## src/rtl/mc_store_ctrl_pkg.sv

```systemverilog
// mc_store_ctrl_pkg: shared definitions for the microcode control-store controller.
//   - default word/address widths
//   - sequencing FSM state encoding
//   - helper to detect the last cycle of a timed phase
package mc_store_ctrl_pkg;

   localparam int unsigned DefWidth = 64;
   localparam int unsigned DefAddrW = 8;
   localparam int unsigned CntW     = 8;   // phase timer width, covers wait/pulse params

   typedef enum logic [2:0] {
      StIdle,
      StRd,
      StWrSetup,
      StWrPulse,
      StWrHold,
      StVfy
   } state_e;

   // True when a phase of n cycles (timer started at 0) is in its final cycle.
   function automatic logic is_last(input logic [CntW-1:0] cnt, input int unsigned n);
      return cnt == CntW'(n - 1);
   endfunction

endpackage

```

## src/rtl/mc_store_ctrl_arb.sv

```systemverilog
// mc_store_ctrl_arb: grant logic for the control store plus loader starvation counter.
// Fetch has priority unless the loader has waited STARVE_LIMIT cycles, then the loader wins.
// Ports:
//   clk, _reset           clock, synchronous active-low reset
//   fetch_req, ld_req     requests from microsequencer and loader
//   idle                  controller can accept a new access this cycle
//   grant_fetch, grant_ld one-hot grants (combinational)
module mc_store_ctrl_arb #(
   parameter int unsigned STARVE_LIMIT = 4
) (
   input  logic clk,
   input  logic _reset,
   input  logic fetch_req,
   input  logic ld_req,
   input  logic idle,
   output logic grant_fetch,
   output logic grant_ld
);

   localparam int unsigned SW = $clog2(STARVE_LIMIT + 1);

   logic [SW-1:0] starve_q;
   logic          at_limit;

   assign at_limit = (starve_q == SW'(STARVE_LIMIT));

   always_comb begin
      grant_ld    = idle & ld_req & (~fetch_req | at_limit);
      grant_fetch = idle & fetch_req & ~grant_ld;
   end

   // Counts every cycle the loader asks and is not granted, including busy cycles.
   always_ff @(posedge clk) begin
      if (!_reset) begin
         starve_q <= '0;
      end else if (grant_ld) begin
         starve_q <= '0;
      end else if (ld_req && !at_limit) begin
         starve_q <= starve_q + SW'(1);
      end
   end

endmodule

```

## src/rtl/mc_store_ctrl.sv

```systemverilog
// mc_store_ctrl: sequences the microcode control store between the fetch port (priority)
// and the loader port. All strobes/address/data outputs are registered; acks are
// combinational from IDLE and the requests.
// Optional: MC_STORE_WRITE_VERIFY_EN adds a read-back verify phase after each write and a
// sticky verify_err flag; without it verify_err is tied 0.
// Ports:
//   clk, _reset                        clock, synchronous active-low reset
//   fetch_req/addr/ack/valid/data      microsequencer read port
//   ld_req/we/addr/wdata/ack/rvalid/rdata  loader read/write port
//   _ram_cs/_ram_oe/_ram_w             active-low store strobes
//   ram_addr/ram_wdata/ram_rdata       store address and data
//   busy                               FSM not idle
//   verify_err                         sticky write-verify mismatch
module mc_store_ctrl
   import mc_store_ctrl_pkg::*;
#(
   parameter int unsigned WIDTH        = DefWidth,
   parameter int unsigned ADDR_W       = DefAddrW,
   parameter int unsigned RD_WAIT_CYC  = 1,
   parameter int unsigned WR_PULSE_CYC = 2,
   parameter int unsigned STARVE_LIMIT = 4
) (
   input  logic              clk,
   input  logic              _reset,
   input  logic              fetch_req,
   input  logic [ADDR_W-1:0] fetch_addr,
   output logic              fetch_ack,
   output logic              fetch_valid,
   output logic [WIDTH-1:0]  fetch_data,
   input  logic              ld_req,
   input  logic              ld_we,
   input  logic [ADDR_W-1:0] ld_addr,
   input  logic [WIDTH-1:0]  ld_wdata,
   output logic              ld_ack,
   output logic              ld_rvalid,
   output logic [WIDTH-1:0]  ld_rdata,
   output logic              _ram_cs,
   output logic              _ram_oe,
   output logic              _ram_w,
   output logic [ADDR_W-1:0] ram_addr,
   output logic [WIDTH-1:0]  ram_wdata,
   input  logic [WIDTH-1:0]  ram_rdata,
   output logic              busy,
   output logic              verify_err
);

   state_e          state_q;
   logic [CntW-1:0] cnt_q;
   logic            ld_owner_q;   // current read belongs to the loader
   logic            idle;
   logic            grant_fetch;
   logic            grant_ld;

   assign idle      = (state_q == StIdle);
   assign busy      = ~idle;
   assign fetch_ack = grant_fetch;
   assign ld_ack    = grant_ld;

   mc_store_ctrl_arb #(
      .STARVE_LIMIT(STARVE_LIMIT)
   ) u_arb (
      .clk        (clk),
      ._reset     (_reset),
      .fetch_req  (fetch_req),
      .ld_req     (ld_req),
      .idle       (idle),
      .grant_fetch(grant_fetch),
      .grant_ld   (grant_ld)
   );

`ifdef MC_STORE_WRITE_VERIFY_EN
   logic verify_err_q;
   assign verify_err = verify_err_q;
`else
   assign verify_err = 1'b0;
`endif

   always_ff @(posedge clk) begin
      if (!_reset) begin
         state_q     <= StIdle;
         cnt_q       <= '0;
         ld_owner_q  <= 1'b0;
         _ram_cs     <= 1'b1;
         _ram_oe     <= 1'b1;
         _ram_w      <= 1'b1;
         ram_addr    <= '0;
         ram_wdata   <= '0;
         fetch_data  <= '0;
         ld_rdata    <= '0;
         fetch_valid <= 1'b0;
         ld_rvalid   <= 1'b0;
`ifdef MC_STORE_WRITE_VERIFY_EN
         verify_err_q <= 1'b0;
`endif
      end else begin
         fetch_valid <= 1'b0;
         ld_rvalid   <= 1'b0;
         case (state_q)
            StIdle: begin
               if (grant_fetch || grant_ld) begin
                  ld_owner_q <= grant_ld;
                  cnt_q      <= '0;
                  _ram_cs    <= 1'b0;
                  ram_addr   <= grant_ld ? ld_addr : fetch_addr;
                  if (grant_ld && ld_we) begin
                     ram_wdata <= ld_wdata;
                     state_q   <= StWrSetup;
                  end else begin
                     _ram_oe <= 1'b0;
                     state_q <= StRd;
                  end
               end
            end
            StRd: begin
               if (is_last(cnt_q, RD_WAIT_CYC)) begin
                  state_q <= StIdle;
                  _ram_cs <= 1'b1;
                  _ram_oe <= 1'b1;
                  if (ld_owner_q) begin
                     ld_rdata  <= ram_rdata;
                     ld_rvalid <= 1'b1;
                  end else begin
                     fetch_data  <= ram_rdata;
                     fetch_valid <= 1'b1;
                  end
               end else begin
                  cnt_q <= cnt_q + CntW'(1);
               end
            end
            StWrSetup: begin
               state_q <= StWrPulse;
               _ram_w  <= 1'b0;
               cnt_q   <= '0;
            end
            StWrPulse: begin
               if (is_last(cnt_q, WR_PULSE_CYC)) begin
                  state_q <= StWrHold;
                  _ram_w  <= 1'b1;
               end else begin
                  cnt_q <= cnt_q + CntW'(1);
               end
            end
            StWrHold: begin
`ifdef MC_STORE_WRITE_VERIFY_EN
               state_q <= StVfy;
               _ram_oe <= 1'b0;
               cnt_q   <= '0;
`else
               state_q <= StIdle;
               _ram_cs <= 1'b1;
`endif
            end
`ifdef MC_STORE_WRITE_VERIFY_EN
            StVfy: begin
               if (is_last(cnt_q, RD_WAIT_CYC)) begin
                  state_q <= StIdle;
                  _ram_cs <= 1'b1;
                  _ram_oe <= 1'b1;
                  if (ram_rdata != ram_wdata) verify_err_q <= 1'b1;
               end else begin
                  cnt_q <= cnt_q + CntW'(1);
               end
            end
`endif
            default: begin
               state_q <= StIdle;
               _ram_cs <= 1'b1;
               _ram_oe <= 1'b1;
               _ram_w  <= 1'b1;
            end
         endcase
      end
   end

endmodule

```

## config.mk

```make
export PLATFORM = ihp-sg13g2
export DESIGN_NAME = mc_store_ctrl
export DESIGN_NICKNAME = d
export VERILOG_FILES = /design/src/rtl/mc_store_ctrl_pkg.sv /design/src/rtl/mc_store_ctrl_arb.sv /design/src/rtl/mc_store_ctrl.sv
export SDC_FILE = /design/constraint.sdc
export NUM_CORES = 1
export LEC_CHECK = 0
export ABC_AREA = 1
export BUFFER_PORTS_ARGS = -buffer_cell sg13g2_buf_2
export CAP_MARGIN = 20
export CORE_ASPECT_RATIO = 1.4
export CORE_MARGIN = 20
export CORE_UTILIZATION = 55
export DETAILED_ROUTE_END_ITERATION = 12
export PLACE_DENSITY = 0.95
export SKIP_CTS_REPAIR_TIMING = 1
export SKIP_LAST_GASP = 1
export SLEW_MARGIN = 15
export SYNTH_ARGS = -nofsm -noshare
export SYNTH_HDL_FRONTEND = slang
export SYNTH_SLANG_ARGS = --single-unit
```

## constraint.sdc

```tcl
create_clock -name clk -period 2.49 [get_ports clk]
set_clock_uncertainty 0.1 [all_clocks]
set_input_delay 0.249 -clock clk [delete_from_list [all_inputs] [get_ports clk]]
set_output_delay 0.249 -clock clk [all_outputs]
set_load 0.03 [all_outputs]
```

## ihp-sg13g2_excerpts/config.mk

```make
# From ihp-sg13g2/config.mk (excerpt)
# A value set with ?= is a default, which the design's own settings replace.
export DONT_USE_CELLS += \
sg13g2_lgcp_1 \
sg13g2_sighold \
sg13g2_slgcp_1 \
sg13g2_dfrbp_2
export MIN_ROUTING_LAYER    ?= Metal2
export MAX_ROUTING_LAYER    ?= Metal5
```

## ihp-sg13g2_excerpts/tech.lef

```lef
# From ihp-sg13g2/lef/sg13g2_tech.lef (excerpt)
LAYER Metal2
  TYPE ROUTING ;
  DIRECTION VERTICAL ;
  PITCH 0.48 ;
  WIDTH 0.20 ;
END Metal2
LAYER Metal3
  TYPE ROUTING ;
  DIRECTION HORIZONTAL ;
  PITCH 0.42 ;
  WIDTH 0.20 ;
END Metal3
LAYER Metal4
  TYPE ROUTING ;
  DIRECTION VERTICAL ;
  PITCH 0.48 ;
  WIDTH 0.20 ;
END Metal4
LAYER Metal5
  TYPE ROUTING ;
  DIRECTION HORIZONTAL ;
  PITCH 0.42 ;
  WIDTH 0.20 ;
END Metal5
# From ihp-sg13g2/lef/sg13g2_stdcell.lef (excerpt)
SITE CoreSite
  CLASS CORE ;
  SIZE 0.48 BY 3.78 ;
END CoreSite
```

## ihp-sg13g2_excerpts/setRC.tcl

```tcl
# From ihp-sg13g2/setRC.tcl (excerpt)
# Resistance in kohm and capacitance in pF, per um of wire. Final timing uses extracted values instead.
set_layer_rc -layer Metal2 -resistance 2.53519E-03 -capacitance 1.69121E-04
set_layer_rc -layer Metal3 -resistance 1.54329E-03 -capacitance 1.82832E-04
set_layer_rc -layer Metal4 -resistance 6.31424E-04 -capacitance 1.66454E-04
set_layer_rc -layer Metal5 -resistance 6.84051E-04 -capacitance 8.57431E-05
set_wire_rc -signal -resistance 2.07259E-03 -capacitance 1.73072E-04
set_wire_rc -clock -resistance 2.48603E-03 -capacitance 1.44812E-04
```

## ihp-sg13g2_excerpts/cells.lib

```liberty
/* Excerpt of the cell library that the flow read, with its values unchanged. Cells: for some kinds
   of gate, the type with the most instances after synthesis of run 1. Some cells of the worst setup
   path after layout of run 1 are included. Some of that path's arcs have their delay table, with
   only the index points near the path's slews and loads. Of an arc's conditions, only those that
   set its delay on the path are kept. The other tables are samples, cut to their first index
   points. Other cells, attributes and tables are omitted. */
/* ihp-sg13g2/lib/sg13g2_stdcell_typ_1p20V_25C.lib */
library (sg13g2_stdcell_typ_1p20V_25C) {
  delay_model : table_lookup;
  capacitive_load_unit (1,pf);
  leakage_power_unit : "1pW";
  time_unit : "1ns";
  voltage_unit : "1V";
  input_threshold_pct_fall : 50;
  input_threshold_pct_rise : 50;
  nom_temperature : 25;
  nom_voltage : 1.2;
  output_threshold_pct_fall : 50;
  output_threshold_pct_rise : 50;
  slew_lower_threshold_pct_fall : 20;
  slew_lower_threshold_pct_rise : 20;
  slew_upper_threshold_pct_fall : 80;
  slew_upper_threshold_pct_rise : 80;
  operating_conditions (sg13g2_stdcell_typ_1p20V_25C) {
    process : 1;
    temperature : 25;
    voltage : 1.2;
  }
  lu_table_template (TIMING_DELAY_7x7ds1) {
    variable_1 : input_net_transition;
    variable_2 : total_output_net_capacitance;
  }
  power_lut_template (passive_POWER_7x1ds1) {
    variable_1 : input_transition_time;
  }
  cell (sg13g2_a21oi_1) {
    area : 9.072;
    cell_leakage_power : 114.477;
    pin (Y) {
      direction : "output";
      function : "!((A1*A2)+B1)";
      timing () {
        related_pin : "B1";
        timing_sense : negative_unate;
        timing_type : combinational;
        when : "(A1 * !A2)";
        cell_rise (TIMING_DELAY_7x7ds1) {
          index_1 ("0.0186, 0.0966, 0.174");
          index_2 ("0.001, 0.0234, 0.039");
          values ( \
            "0.0442518, 0.177882, 0.26846", \
            "0.0714742, 0.213119, 0.303945", \
            "0.0880628, 0.246723, 0.338496" \
          );
        }
      }
    }
    pin (A1) {
      direction : "input";
      capacitance : 0.00301392;
    }
    pin (A2) {
      direction : "input";
      capacitance : 0.00304949;
    }
    pin (B1) {
      direction : "input";
      capacitance : 0.00287829;
    }
  }
  cell (sg13g2_buf_2) {
    area : 9.072;
    pin (X) {
      direction : "output";
      function : "A";
      timing () {
        related_pin : "A";
        timing_sense : positive_unate;
        timing_type : combinational;
        cell_rise (TIMING_DELAY_7x7ds1) {
          index_1 ("0.0186, 0.0966");
          index_2 ("0.001, 0.0468, 0.078");
          values ( \
            "0.0560683, 0.126202, 0.169967", \
            "0.0935084, 0.164723, 0.20844" \
          );
        }
      }
    }
    pin (A) {
      direction : "input";
      capacitance : 0.00261926;
    }
  }
  cell (sg13g2_dfrbpq_1) {
    area : 48.9888;
    cell_leakage_power : 510.516;
    pin (Q) {
      direction : "output";
      function : "IQ";
    }
    pin (CLK) {
      direction : "input";
      capacitance : 0.00276968;
      internal_power () {
        rise_power (passive_POWER_7x1ds1) {
          index_1 ("0.0186, 0.0966, 0.174");
          values ( \
            "0.0110468, 0.0106605, 0.0106869" \
          );
        }
      }
    }
    pin (D) {
      direction : "input";
      capacitance : 0.00141962;
    }
    pin (RESET_B) {
      direction : "input";
      capacitance : 0.00508666;
    }
    ff (IQ,IQN) {
      clear : "RESET_B'";
      clocked_on : "CLK";
      next_state : "D";
    }
  }
  cell (sg13g2_inv_1) {
    area : 5.4432;
    cell_leakage_power : 63.0032;
    pin (Y) {
      direction : "output";
      function : "!(A)";
    }
    pin (A) {
      direction : "input";
      capacitance : 0.00286745;
    }
  }
  cell (sg13g2_nand2_1) {
    area : 7.2576;
    cell_leakage_power : 81.2456;
    pin (Y) {
      direction : "output";
      function : "!(A*B)";
    }
    pin (A) {
      direction : "input";
      capacitance : 0.00288593;
    }
    pin (B) {
      direction : "input";
      capacitance : 0.00297812;
    }
  }
  cell (sg13g2_nand3_1) {
    area : 9.072;
    pin (Y) {
      direction : "output";
      function : "!(A*B*C)";
      timing () {
        related_pin : "C";
        timing_sense : negative_unate;
        timing_type : combinational;
        cell_fall (TIMING_DELAY_7x7ds1) {
          index_1 ("0.0966, 0.174");
          index_2 ("0.001, 0.0234, 0.039");
          values ( \
            "0.0828929, 0.223763, 0.317191", \
            "0.099889, 0.250183, 0.344842" \
          );
        }
      }
    }
    pin (A) {
      direction : "input";
      capacitance : 0.00287977;
    }
    pin (B) {
      direction : "input";
      capacitance : 0.00300949;
    }
    pin (C) {
      direction : "input";
      capacitance : 0.00297917;
    }
  }
  cell (sg13g2_nor2b_1) {
    area : 9.072;
    pin (Y) {
      direction : "output";
      function : "!(A+!B_N)";
      timing () {
        related_pin : "A";
        timing_sense : negative_unate;
        timing_type : combinational;
        cell_rise (TIMING_DELAY_7x7ds1) {
          index_1 ("0.174, 0.3294");
          index_2 ("0.001, 0.0234, 0.039");
          values ( \
            "0.0706163, 0.236802, 0.328509", \
            "0.0874777, 0.29499, 0.396034" \
          );
        }
      }
    }
    pin (A) {
      direction : "input";
      capacitance : 0.00292348;
    }
    pin (B_N) {
      direction : "input";
      capacitance : 0.00226593;
    }
  }
  cell (sg13g2_o21ai_1) {
    area : 9.072;
    cell_leakage_power : 126.64;
    pin (Y) {
      direction : "output";
      function : "!((A1+A2)*B1)";
    }
    pin (A1) {
      direction : "input";
      capacitance : 0.00337155;
    }
    pin (A2) {
      direction : "input";
      capacitance : 0.0033406;
    }
    pin (B1) {
      direction : "input";
      capacitance : 0.00320963;
    }
  }
}
```

# Use of the excerpt's cells after synthesis of run 1
[synth_cells_by_type]
columns = ["lib_cell", "count", "total_area_um2"]
rows = [
  ["dfrbpq_1", 220, 10777.5],
  ["a21oi_1", 215, 1950.5],
  ["inv_1", 210, 1143.1],
  ["o21ai_1", 195, 1769.0],
  ["nand2_1", 49, 355.6],
  ["buf_2", 19, 172.4],
  ["nand3_1", 16, 145.2],
  ["nor2b_1", 8, 72.6],
  ["other types (16)", 103, 1068.7],
  ["total", 1035, 17454.5],
]

# Cell delays on the worst setup path of the routed design of run 1
# Extracted parasitics: loads include the wires, and delays are computed at the effective capacitance, not at the whole load.
[layout_launch]
path_type = "register to register"
launch_clock_arrival_ns = 0.2859
[layout_arcs]
columns = ["lib_cell", "pins", "edges", "wire_delay_in_ns", "input_slew_ns", "load_pF", "cell_delay_ns", "t_out_ns"]
rows = [
  ["dfrbpq_1", "CLK->Q", "rise->fall", 0.0000, 0.0263, 0.0298, 0.2266, 0.5125],
  ["nor3_2", "A->Y", "fall->rise", 0.0005, 0.0968, 0.0172, 0.1681, 0.6811],
  ["nand3_1", "C->Y", "rise->fall", 0.0002, 0.1409, 0.0234, 0.2385, 0.9198],
  ["nor2b_1", "A->Y", "fall->rise", 0.0002, 0.2117, 0.0040, 0.0981, 1.0181],
  ["buf_2", "A->X", "rise->rise", 0.0000, 0.0818, 0.0459, 0.1548, 1.1729],
  ["buf_1", "A->X", "rise->rise", 0.0025, 0.1023, 0.0292, 0.1669, 1.3423],
  ["buf_1", "A->X", "rise->rise", 0.0002, 0.1250, 0.0320, 0.1811, 1.5236],
  ["buf_1", "A->X", "rise->rise", 0.0004, 0.1366, 0.0317, 0.1834, 1.7075],
  ["o21ai_1", "A2->Y", "rise->fall", 0.0004, 0.1353, 0.0051, 0.0900, 1.7979],
  ["a21oi_1", "B1->Y", "fall->rise", 0.0000, 0.0576, 0.0048, 0.0814, 1.8793],
]
[layout_capture]
arrival_time_ns = 1.8794
t_required_ns = 2.5492
path_slack_ns = 0.6698

==> results.md, run 1 <==
- Setup CP Type: flip-flop to flip-flop
- Worst EP required: between 2 and 3 ns
- Post-synth top area cell: dfrbpq_1
- Arrival time at the worst endpoint: ~1.9 ns
- GRT Overall Usage: 0.121
- Peak supply drop: approximately 5.5 mV
- Most Crowded Layer GR: Metal2
- # rows: between 50 and 60
- Vias per cell: about 5.6
- Core area: 0.0312 mm2
- TritonCTS clock tree: done
- CP Capture Type: flip-flop
- Power Total: around 9.4 mW
- Clock Root Buffer: buf_8
- FMAX: about 550 MHz
- Worst-Skew Late Latency: a little under 0.3 ns
- Crit-path cells: nor3_2, nand3_1, nor2b_1, buf_2, buf_1, buf_1, buf_1, o21ai_1, a21oi_1
- Routability Congestion: 0.654
- Pre-antenna DRT Iters: 4
- Worst Path Max Fanout: 8
- Dpl hpwl: about 36,000 um
- #FFs+latches synth: between 200 and 250
- Post-Synthesis Mean Instance Area: between 15 and 20 um2
- Routed Wire Length: between 40,000 and 50,000 um
- CP max stage cell: nand3_1
- Worst path max stage delay: 0.24 ns
- Final slew viol count: 0
- Metal2 usage: 0.315
- Max-fanout violation count: 0
- Fraction of layout cells with a size suffix above 1: 0.238
- Grt total ovfl: 0
- Tmin final: roughly 1.8 ns
- Port Buffers: about 360
- Most frequent CP cell: buf_1
- HP Class: input pin to flip-flop
- Crit path launch type: flip-flop
- Top cells by count, synth: dfrbpq_1 (220), a21oi_1 (215), inv_1 (210)
- Setup TNS: 0 ns
- Iteration-0 DRC Markers: ~800
- Metal3 Usage GRT: 0.180
- Fin nets: approximately 1.8k
- Residual DRC: 0
- Max-Cap Viols: 0
- Total die area: approximately 0.048 mm2
- Yosys warns: 1
- Count leader, synth: dfrbpq_1
- GR Layer Usage Metal4: 0.00690
- Synth Instances: between 1k and 1.5k
- Worst path buffer plus inverter count: 4
- DP Area: about 0.022 mm2
- Vias in the first global route: ~8.9k
- Reg clk slew, reported paths: approximately 0.03 ns
- First-pass GRT wire length: about 66,000 um
- Synth Cell Area: 0.0175 mm2
- Maximum buffer depth of the clock tree: 3
- RSZ-0062 raised after global routing: no
- Final period util: 0.731
- Tap cells: 0
- Die Y: approximately 250 um
- Total number of vias: 9,340
- Number of failing hold endpoints at the final stage: 0
- Starting Density: 0.559
- Pwr dens: approximately 400 mW/mm2
- Top-Level Pins: 358
- Crit-path leading delay family: buffers and inverters
- Dominant synthesized flop cell: dfrbpq_1
- H-Tree Level Count: 2
- Die W: 191 um
- Clock Sinks: 220
- Slew HR: 0.877
- Sequential share of the synthesized area: 0.617
- Layout area overhead: 36.0%
- Synth top area share: 0.617
- Initial antenna violation count: 0
- Post-Layout Inst Area: ~0.024 mm2
- Antenna diodes: 0
- CTS buffer count: 33
- Post-DRT Antenna Nets: 0
- Endpoints failing setup: 0
- Area contributors post-synth: dfrbpq_1 (62%), a21oi_1 (11%), o21ai_1 (10%), inv_1 (6.5%), buf_4 (2.1%)
- Leakage: approximately 680 nW
- Outcome: complete, no violations
- Yosys cell types: 24
- Largest net degree at the start of global routing: 9
- Worst slew pin tran: roughly 0.31 ns
- Fillers: 1,120
- WL/cell: 27.3 um
## cell families (layout without fill, tap and decap cells)
group,after synthesis,after routing,share of synthesized area
flip-flops,220,220,0.617
buffers and inverters,284,712,0.110
other,2,221,0.000832
AO/OA/AOI/OAI,410,410,0.213
XOR/XNOR,5,5,0.00416
AND/OR/NAND/NOR,114,114,0.0540
## stage by stage
| step | setup WS, ns | cells | hold WS [ns] | utilization |
|---|---|---|---|---|
| floorplan | 1.11 | 1254 | 0.180 | - |
| finish | 0.670 | 1682 | 0.0254 | 0.760 |
| global route | 0.479 | 1682 | 0.000373 | 0.760 |
| global placement | 0.788 | 1645 | 0.173 | 0.714 |
| detailed placement | 0.717 | 1645 | 0.177 | 0.714 |
| CTS | 0.705 | 1679 | 0.00209 | 0.758 |
## per-layer routing
metal | vias up | wire length [um] | share of wire
Metal5 | - | 14 | 0.00030
Metal4 | 3 | 2630 | 0.057
Metal3 | 404 | 19800 | 0.43
Metal2 | 4348 | 23500 | 0.51
Metal1 | 4585 | - | -
## sequential cells by signal, indices dropped and copies added (netlist names)
register and count:
ld_rdata 64, ld_rvalid 1, _ram_cs 1, _ram_oe 1, _ram_w 1, cnt_q 8, ram_wdata 64, fetch_data 64
u_arb.starve_q 3, ld_owner_q 1, fetch_valid 1, ram_addr 8, state_q 3
## worst min-delay path, stage by stage
cell and delay, ns:
buf_2 0.06, inv_1 0.03, a21oi_1 0.05
## report_power, final
part	internal, mW	switching, mW	total (mW)
registers	5.24	0.121	5.36
clock network	1.78	0.973	2.75
logic	0.410	0.880	1.29
total	7.42	1.97	9.39
## placed cells by master (no fill, tap or decap), types with 3 or more instances in the layout
cell type      count
buf_8              5
buf_16            28
xnor2_1            4
nor2b_1            8
nor2_1            19
and2_1             8
nor3_1             3
nand2_1           49
o21ai_1          195
dfrbpq_1         220
nand3_1           16
buf_1            105
a21oi_1          215
inv_1            210
dlygate4sd3_1      3
tiehi            220
buf_2            360
## final timing paths
kind | from | to | slack, ns | cells past startpoint
max | state_q[2] | ram_wdata[44] | 0.67 | 9
min | ld_wdata[37] | ram_wdata[37] | 0.03 | 3
max reg2reg | state_q[2] | ram_wdata[44] | 0.67 | 9
min reg2reg | ld_rdata[41] | ld_rdata[41] | 0.18 | 2
## area by class of cell
type	instances	area, um2	share of cell area
multi-input cells	529	4730	0.199
tie cells	221	1600	0.0676
clock inverters	1	10.9	0.000459
repair buffers	468	4080	0.172
flip-flops and latches	220	10800	0.454
clock buffers	33	1390	0.0585
inverters	210	1140	0.0482
Note: power is estimated with default switching activity, not from simulation.
==> run 2: changes to the inputs <==
--- a/config.mk
+++ b/config.mk
@@ -10,9 +10,9 @@
 export CAP_MARGIN = 20
 export CORE_ASPECT_RATIO = 1.4
 export CORE_MARGIN = 20
-export CORE_UTILIZATION = 55
+export CORE_UTILIZATION = 51
 export DETAILED_ROUTE_END_ITERATION = 12
-export PLACE_DENSITY = 0.95
+export PLACE_DENSITY = 0.89
 export SKIP_CTS_REPAIR_TIMING = 1
 export SKIP_LAST_GASP = 1
 export SLEW_MARGIN = 15
==> constraint.sdc (replaced) <==
create_clock -name clk -period 1.7 [get_ports clk]
set_clock_uncertainty 0.1 [all_clocks]
set_input_delay 0.17 -clock clk [delete_from_list [all_inputs] [get_ports clk]]
set_output_delay 0.17 -clock clk [all_outputs]
set_load 0.03 [all_outputs]
==> run 2 against run 1 <==
Net effect:
- clock power is 49% higher
- maximum frequency is 8.6% higher
- sequential share of layout area down 3.7 points
- cell count up 7.7%
- critical path type unchanged
- critical endpoint is now ram_wdata[32]
- largest cell class unchanged
==> results.md, run 2 (synthesis results as in run 1) <==
- Outcome: complete, no violations
- Commonest non-fill, non-tap cells in the layout: buf_2 (370), dfrbpq_1 (220), tiehi (220), a21oi_1 (215), inv_1 (210)
- Largest net degree at the start of global routing: 9
- Routed Wire Length: 56,600 um
- Most common library cell in the layout ignoring fill and taps: buf_2
- Sw power: between 3 and 4 mW
- Setup crit start: state_q[2]
- Part of the power in registers: 0.556
- Final std cells w/o fill: 1,812
- Number of failing hold endpoints at the final stage: 0
- Arrival time at the worst endpoint: between 1.5 and 2 ns
- Worst slew pin tran: just under 0.2 ns
- GRT Overall Usage: 0.117
- Switch share: 0.220
- Total number of vias: around 11k
- Reg clk slew, reported paths: around 0.030 ns
- CTS buffer count: 33
- Post-layout util: 0.768
- Iteration-0 DRC Markers: between 800 and 900
- Routability Congestion: around 0.63
- Worst path max stage delay: roughly 0.24 ns
- Power Total: about 14 mW
- # placed instances: between 1.5k and 2k
- Post-DRT Antenna Nets: 0
- Vias per cell: 5.88
- Clock power share: 0.291
- Layout area overhead: 47.9%
- Fraction of layout cells with a size suffix above 1: 0.231
- R2r endpoint: ram_wdata[32]
- HP Class: input pin to flip-flop
- Port Buffers: between 300 and 400
- Vias in the first global route: approximately 9k
- Highest Signal Layer: Metal5
- Starting Density: 0.519
- Largest registers: fetch_data (64), ld_rdata (64), ram_wdata (64)
- Pre-CTS setup slack: 0.0911 ns
- Worst-Skew Late Latency: 0.30 ns
- WL/cell: ~31 um
- Maximum buffer depth of the clock tree: 3
- Tmin final: approximately 1.7 ns
- Peak supply drop: about 7 mV
- TritonCTS clock tree: done
- Crit path launch type: flip-flop
- Initial antenna violation count: 0
- Grt total ovfl: 0
- CP Capture Type: flip-flop
- Slew HR: 0.921
- Max-Cap Viols: 0
- Tap cells: 0
- Pre-antenna DRT Iters: 5
- Reg-to-reg slack, setup: 0.02 ns
- Metal4 wire len: 4200 um
- Die W: slightly below 200 um
- FMAX: slightly below 600 MHz
- Metal3 wire length: about 24,000 um
- Total die area: just over 0.05 mm2
- Reg2Reg Depth: 9
- Setup ws final: between 0.02 and 0.025 ns
- Die Y: 259 um
- Core area: roughly 0.034 mm2
- Antenna diodes: 0
- Comb power frac: 0.153
- Worst EP required: about 1.8 ns
- Setup CP Type: flip-flop to flip-flop
- Final period util: 0.986
- Worst Hold Depth: 3
- Leakage: roughly 750 nW
- Hold EP: fetch_data[53]
- First-pass GRT wire length: just under 70,000 um
- R2r startpoint: state_q[2]
- Metal2 Wirelength: about 28,000 um
- Dpl hpwl: between 30,000 and 40,000 um
- Fillers: roughly 1.1k
- Clock Root Buffer: buf_8
- # rows: 57
- Clock Sinks: 220
- Endpoints failing setup: 0
- Residual DRC: 0
- Worst Path Max Fanout: 8
- Final slew viol count: 0
- Hold path startpoint: ram_rdata[53]
- Max-fanout violation count: 0
- Pwr dens: approximately 550 mW/mm2
- Int Power: ~11 mW
- CP max stage cell: dfrbpq_1
- RSZ-0062 raised after global routing: yes
- Top-Level Pins: 358
- Fin nets: approximately 2.0k
- H-Tree Level Count: 2
- Crit-path cells: nor3_2, nand3_1, nor2b_2, buf_8, buf_8, buf_1, buf_1, o21ai_1, a21oi_1
## run 2: critical path: cells and delay by family, from the launching register on
family                 cells  cell delay (ns)
flip-flops                 1             0.24
AO/OA/AOI/OAI              2             0.22
buffers and inverters      4             0.52
AND/OR/NAND/NOR            3             0.44
## run 2: power by group through the flow
stage                     sequential (mW)  clock (mW)  combinational [mW]
final                                7.86        4.11                2.17
after global routing                 7.89        4.29                2.31
after CTS                            7.84        4.09                1.90
after detailed placement             7.89           0                1.86
after global placement               7.87           0                1.80
after floorplan                      8.28           0               0.713
## run 2: area by class of cell
| class | count | area (um2) | area share |
|---|---|---|---|
| clock buffers | 33 | 1390 | 0.0538 |
| clock inverters | 1 | 10.9 | 0.000422 |
| inverters | 210 | 1140 | 0.0443 |
| multi-input cells | 529 | 4740 | 0.183 |
| flip-flops and latches | 220 | 10800 | 0.417 |
| tie cells | 221 | 1600 | 0.0621 |
| repair buffers | 598 | 6160 | 0.239 |
## run 2: worst max path at each step
stage / slack [ns] / cells past startpoint / end
finish: 0.02 / 9 / ram_wdata[32]
global route: -0.06 / 11 / ram_wdata[32]
CTS: 0.05 / 9 / ram_wdata[29]
detailed placement: 0.09 / 11 / ram_wdata[60]
global placement: 0.24 / 8 / ld_rdata[15]
floorplan: 0.40 / 7 / fetch_ack
## run 2: metal layers
metal	GRT usage	up-vias
Metal5	0	-
Metal2	0.293	5088
Metal1	-	4857
Metal4	0.00213	20
Metal3	0.185	687
## run 2: metrics by stage
stage | area, um2 | hold slack (ns) | TNS [ns]
floorplan | 19000 | 0.170 | 0
global placement | 22500 | 0.174 | 0
detailed placement | 22500 | 0.177 | 0
CTS | 23900 | -0.0885 | 0
global route | 25800 | -0.00566 | -0.304
finish | 25800 | 0.00208 | 0
==> run 3: changes to the inputs <==
--- a/config.mk
+++ b/config.mk
@@ -8,7 +8,7 @@
 export ABC_AREA = 1
 export BUFFER_PORTS_ARGS = -buffer_cell sg13g2_buf_2
 export CAP_MARGIN = 20
-export CORE_ASPECT_RATIO = 1.4
+export CORE_ASPECT_RATIO = 1.5
 export CORE_MARGIN = 20
 export CORE_UTILIZATION = 51
 export DETAILED_ROUTE_END_ITERATION = 12
==> run 3 against run 2 <==
Net effect:
- the run now ends with hold timing unresolved
- largest power group unchanged
- die area is 0.19% higher
- cell count shrank 0.72%
- cell area down 0.97%
- sequential power about the same
- clock-buffer cell count is the same
- combinational power barely moved
- wire length increased by 2.6%
==> results.md, run 3 (synthesis results as in run 1) <==
- Outcome: complete, but fails checks
- Failing checks: hold timing
- HP Class: input pin to flip-flop
- Pre-CTS setup slack: 0.165 ns
- Setup crit start: state_q[2]
- H-Tree Level Count: 2
- Fin nets: around 2k
- Commonest non-fill, non-tap cells in the layout: buf_2 (366), dfrbpq_1 (220), tiehi (220), a21oi_1 (215), inv_1 (209)
- Metal2 usage: 0.298
- Slew HR: 0.909
- R2r startpoint: state_q[2]
- Post-DRT Antenna Nets: 0
- First-pass GRT wire length: between 60,000 and 70,000 um
- GRT Overall Usage: 0.115
- # placed instances: 1,661
- Max-fanout violation count: 0
- FMAX: 604 MHz
- Dpl hpwl: roughly 36,000 um
- Pwr dens: ~550 mW/mm2
- Number of failing hold endpoints at the final stage: 2
- Routability Congestion: 0.642
- Antenna diodes: 0
- Reg clk slew, reported paths: ~0.03 ns
- Setup CP Type: flip-flop to flip-flop
- Worst slew pin tran: 0.228 ns
- Largest registers: fetch_data (64), ld_rdata (64), ram_wdata (64)
- Vias in the first global route: ~8.9k
- Pre-antenna DRT Iters: 5
- Final period util: 0.973
- Setup TNS: 0 ns
- Max-Cap Viols: 0
- Initial antenna violation count: 0
- Most Crowded Layer GR: Metal2
- Final std cells w/o fill: 1,799
- Hold path startpoint: ram_rdata[53]
- Worst EP required: around 1.8 ns
- Metal3 Usage GRT: 0.170
- Arrival time at the worst endpoint: 1.71 ns
- CTS buffer count: 33
- Post-Layout Inst Area: 0.0256 mm2
- Worst path max stage delay: 0.23 ns
- Fraction of layout cells with a size suffix above 1: 0.230
- Residual DRC: 0
- Worst Path Max Fanout: 8
- Endpoints failing setup: 0
- Power Total: roughly 14 mW
- Worst-Skew Late Latency: 0.29 ns
- Clock Sinks: 220
- Die Y: 267 um
- Port Buffers: roughly 360
- DP Area: about 0.022 mm2
- Most common library cell in the layout ignoring fill and taps: buf_2
- Iteration-0 DRC Markers: ~1.1k
- CP max stage cell: dfrbpq_1
- Total number of vias: 10.8k
- Final slew viol count: 0
- WHS: -0.00359 ns
- Post-layout util: 0.761
- Core area: 0.0336 mm2
- Most frequent CP cell: buf_1
- Crit path launch type: flip-flop
- Layout area overhead: 46.5%
- CP Capture Type: flip-flop
- TritonCTS clock tree: done
- Die W: 191 um
- WL/cell: 32.3 um
- Routed Wire Length: a little under 60,000 um
- Grt total ovfl: 0
- GR Layer Usage Metal4: 0.00656
- Crit-path cells: nor3_2, nand3_1, nor2b_1, buf_8, buf_1, buf_1, o21ai_1, a21oi_1
- Vias per cell: about 6.0
- Total die area: slightly above 0.05 mm2
- Largest net degree at the start of global routing: 9
- Maximum buffer depth of the clock tree: 3
- Tmin final: 1.65 ns
- Setup ws final: ~0.045 ns
- Leakage: about 750 nW
- Clock Root Buffer: buf_8
- Starting Density: 0.519
- Peak supply drop: 10.0 mV
- # rows: 59
- Top-Level Pins: ~360
- Tap cells: 0
run 3: cell count changes in the layout (fill, tap and decap cells not counted), sizes merged:
cell / delta
dlygate4sd3: -12
buf: -1
run 3: final cells by class:
cell class	count	area (um2)
sequential	220	10800
fill	1181	8050
timing repair buffer	585	5910
multi-input combinational	529	4740
tie	221	1600
clock buffer	33	1390
inverter	210	1140
clock inverter	1	10.9
run 3: layer usage:
| layer | wire (um) | share of wire |
|---|---|---|
| Metal2 | 28900 | 0.50 |
| Metal3 | 22900 | 0.39 |
| Metal4 | 6230 | 0.11 |
| Metal5 | 47 | 0.00081 |
run 3: worst paths after layout:
check	depth (start not counted)	endpoint	slack [ns]
min reg2reg	2	ld_rdata[14]	0.18
min	3	ld_rdata[53]	-0.004
max	8	ram_wdata[17]	0.05
max reg2reg	8	ram_wdata[17]	0.05
run 3: power breakdown:
| group | internal [mW] | switching [mW] |
|---|---|---|
| clock | 2.60 | 1.53 |
| combinational | 0.747 | 1.42 |
| sequential | 7.67 | 0.206 |
run 3: worst max-delay path, delay by kind of cell, from the launching register on:
kind,cells,cell delay [ns]
and+or+nand+nor,3,0.44
buffers and inverters,3,0.51
DFF,1,0.23
AOI/OAI and AO/OA,2,0.25
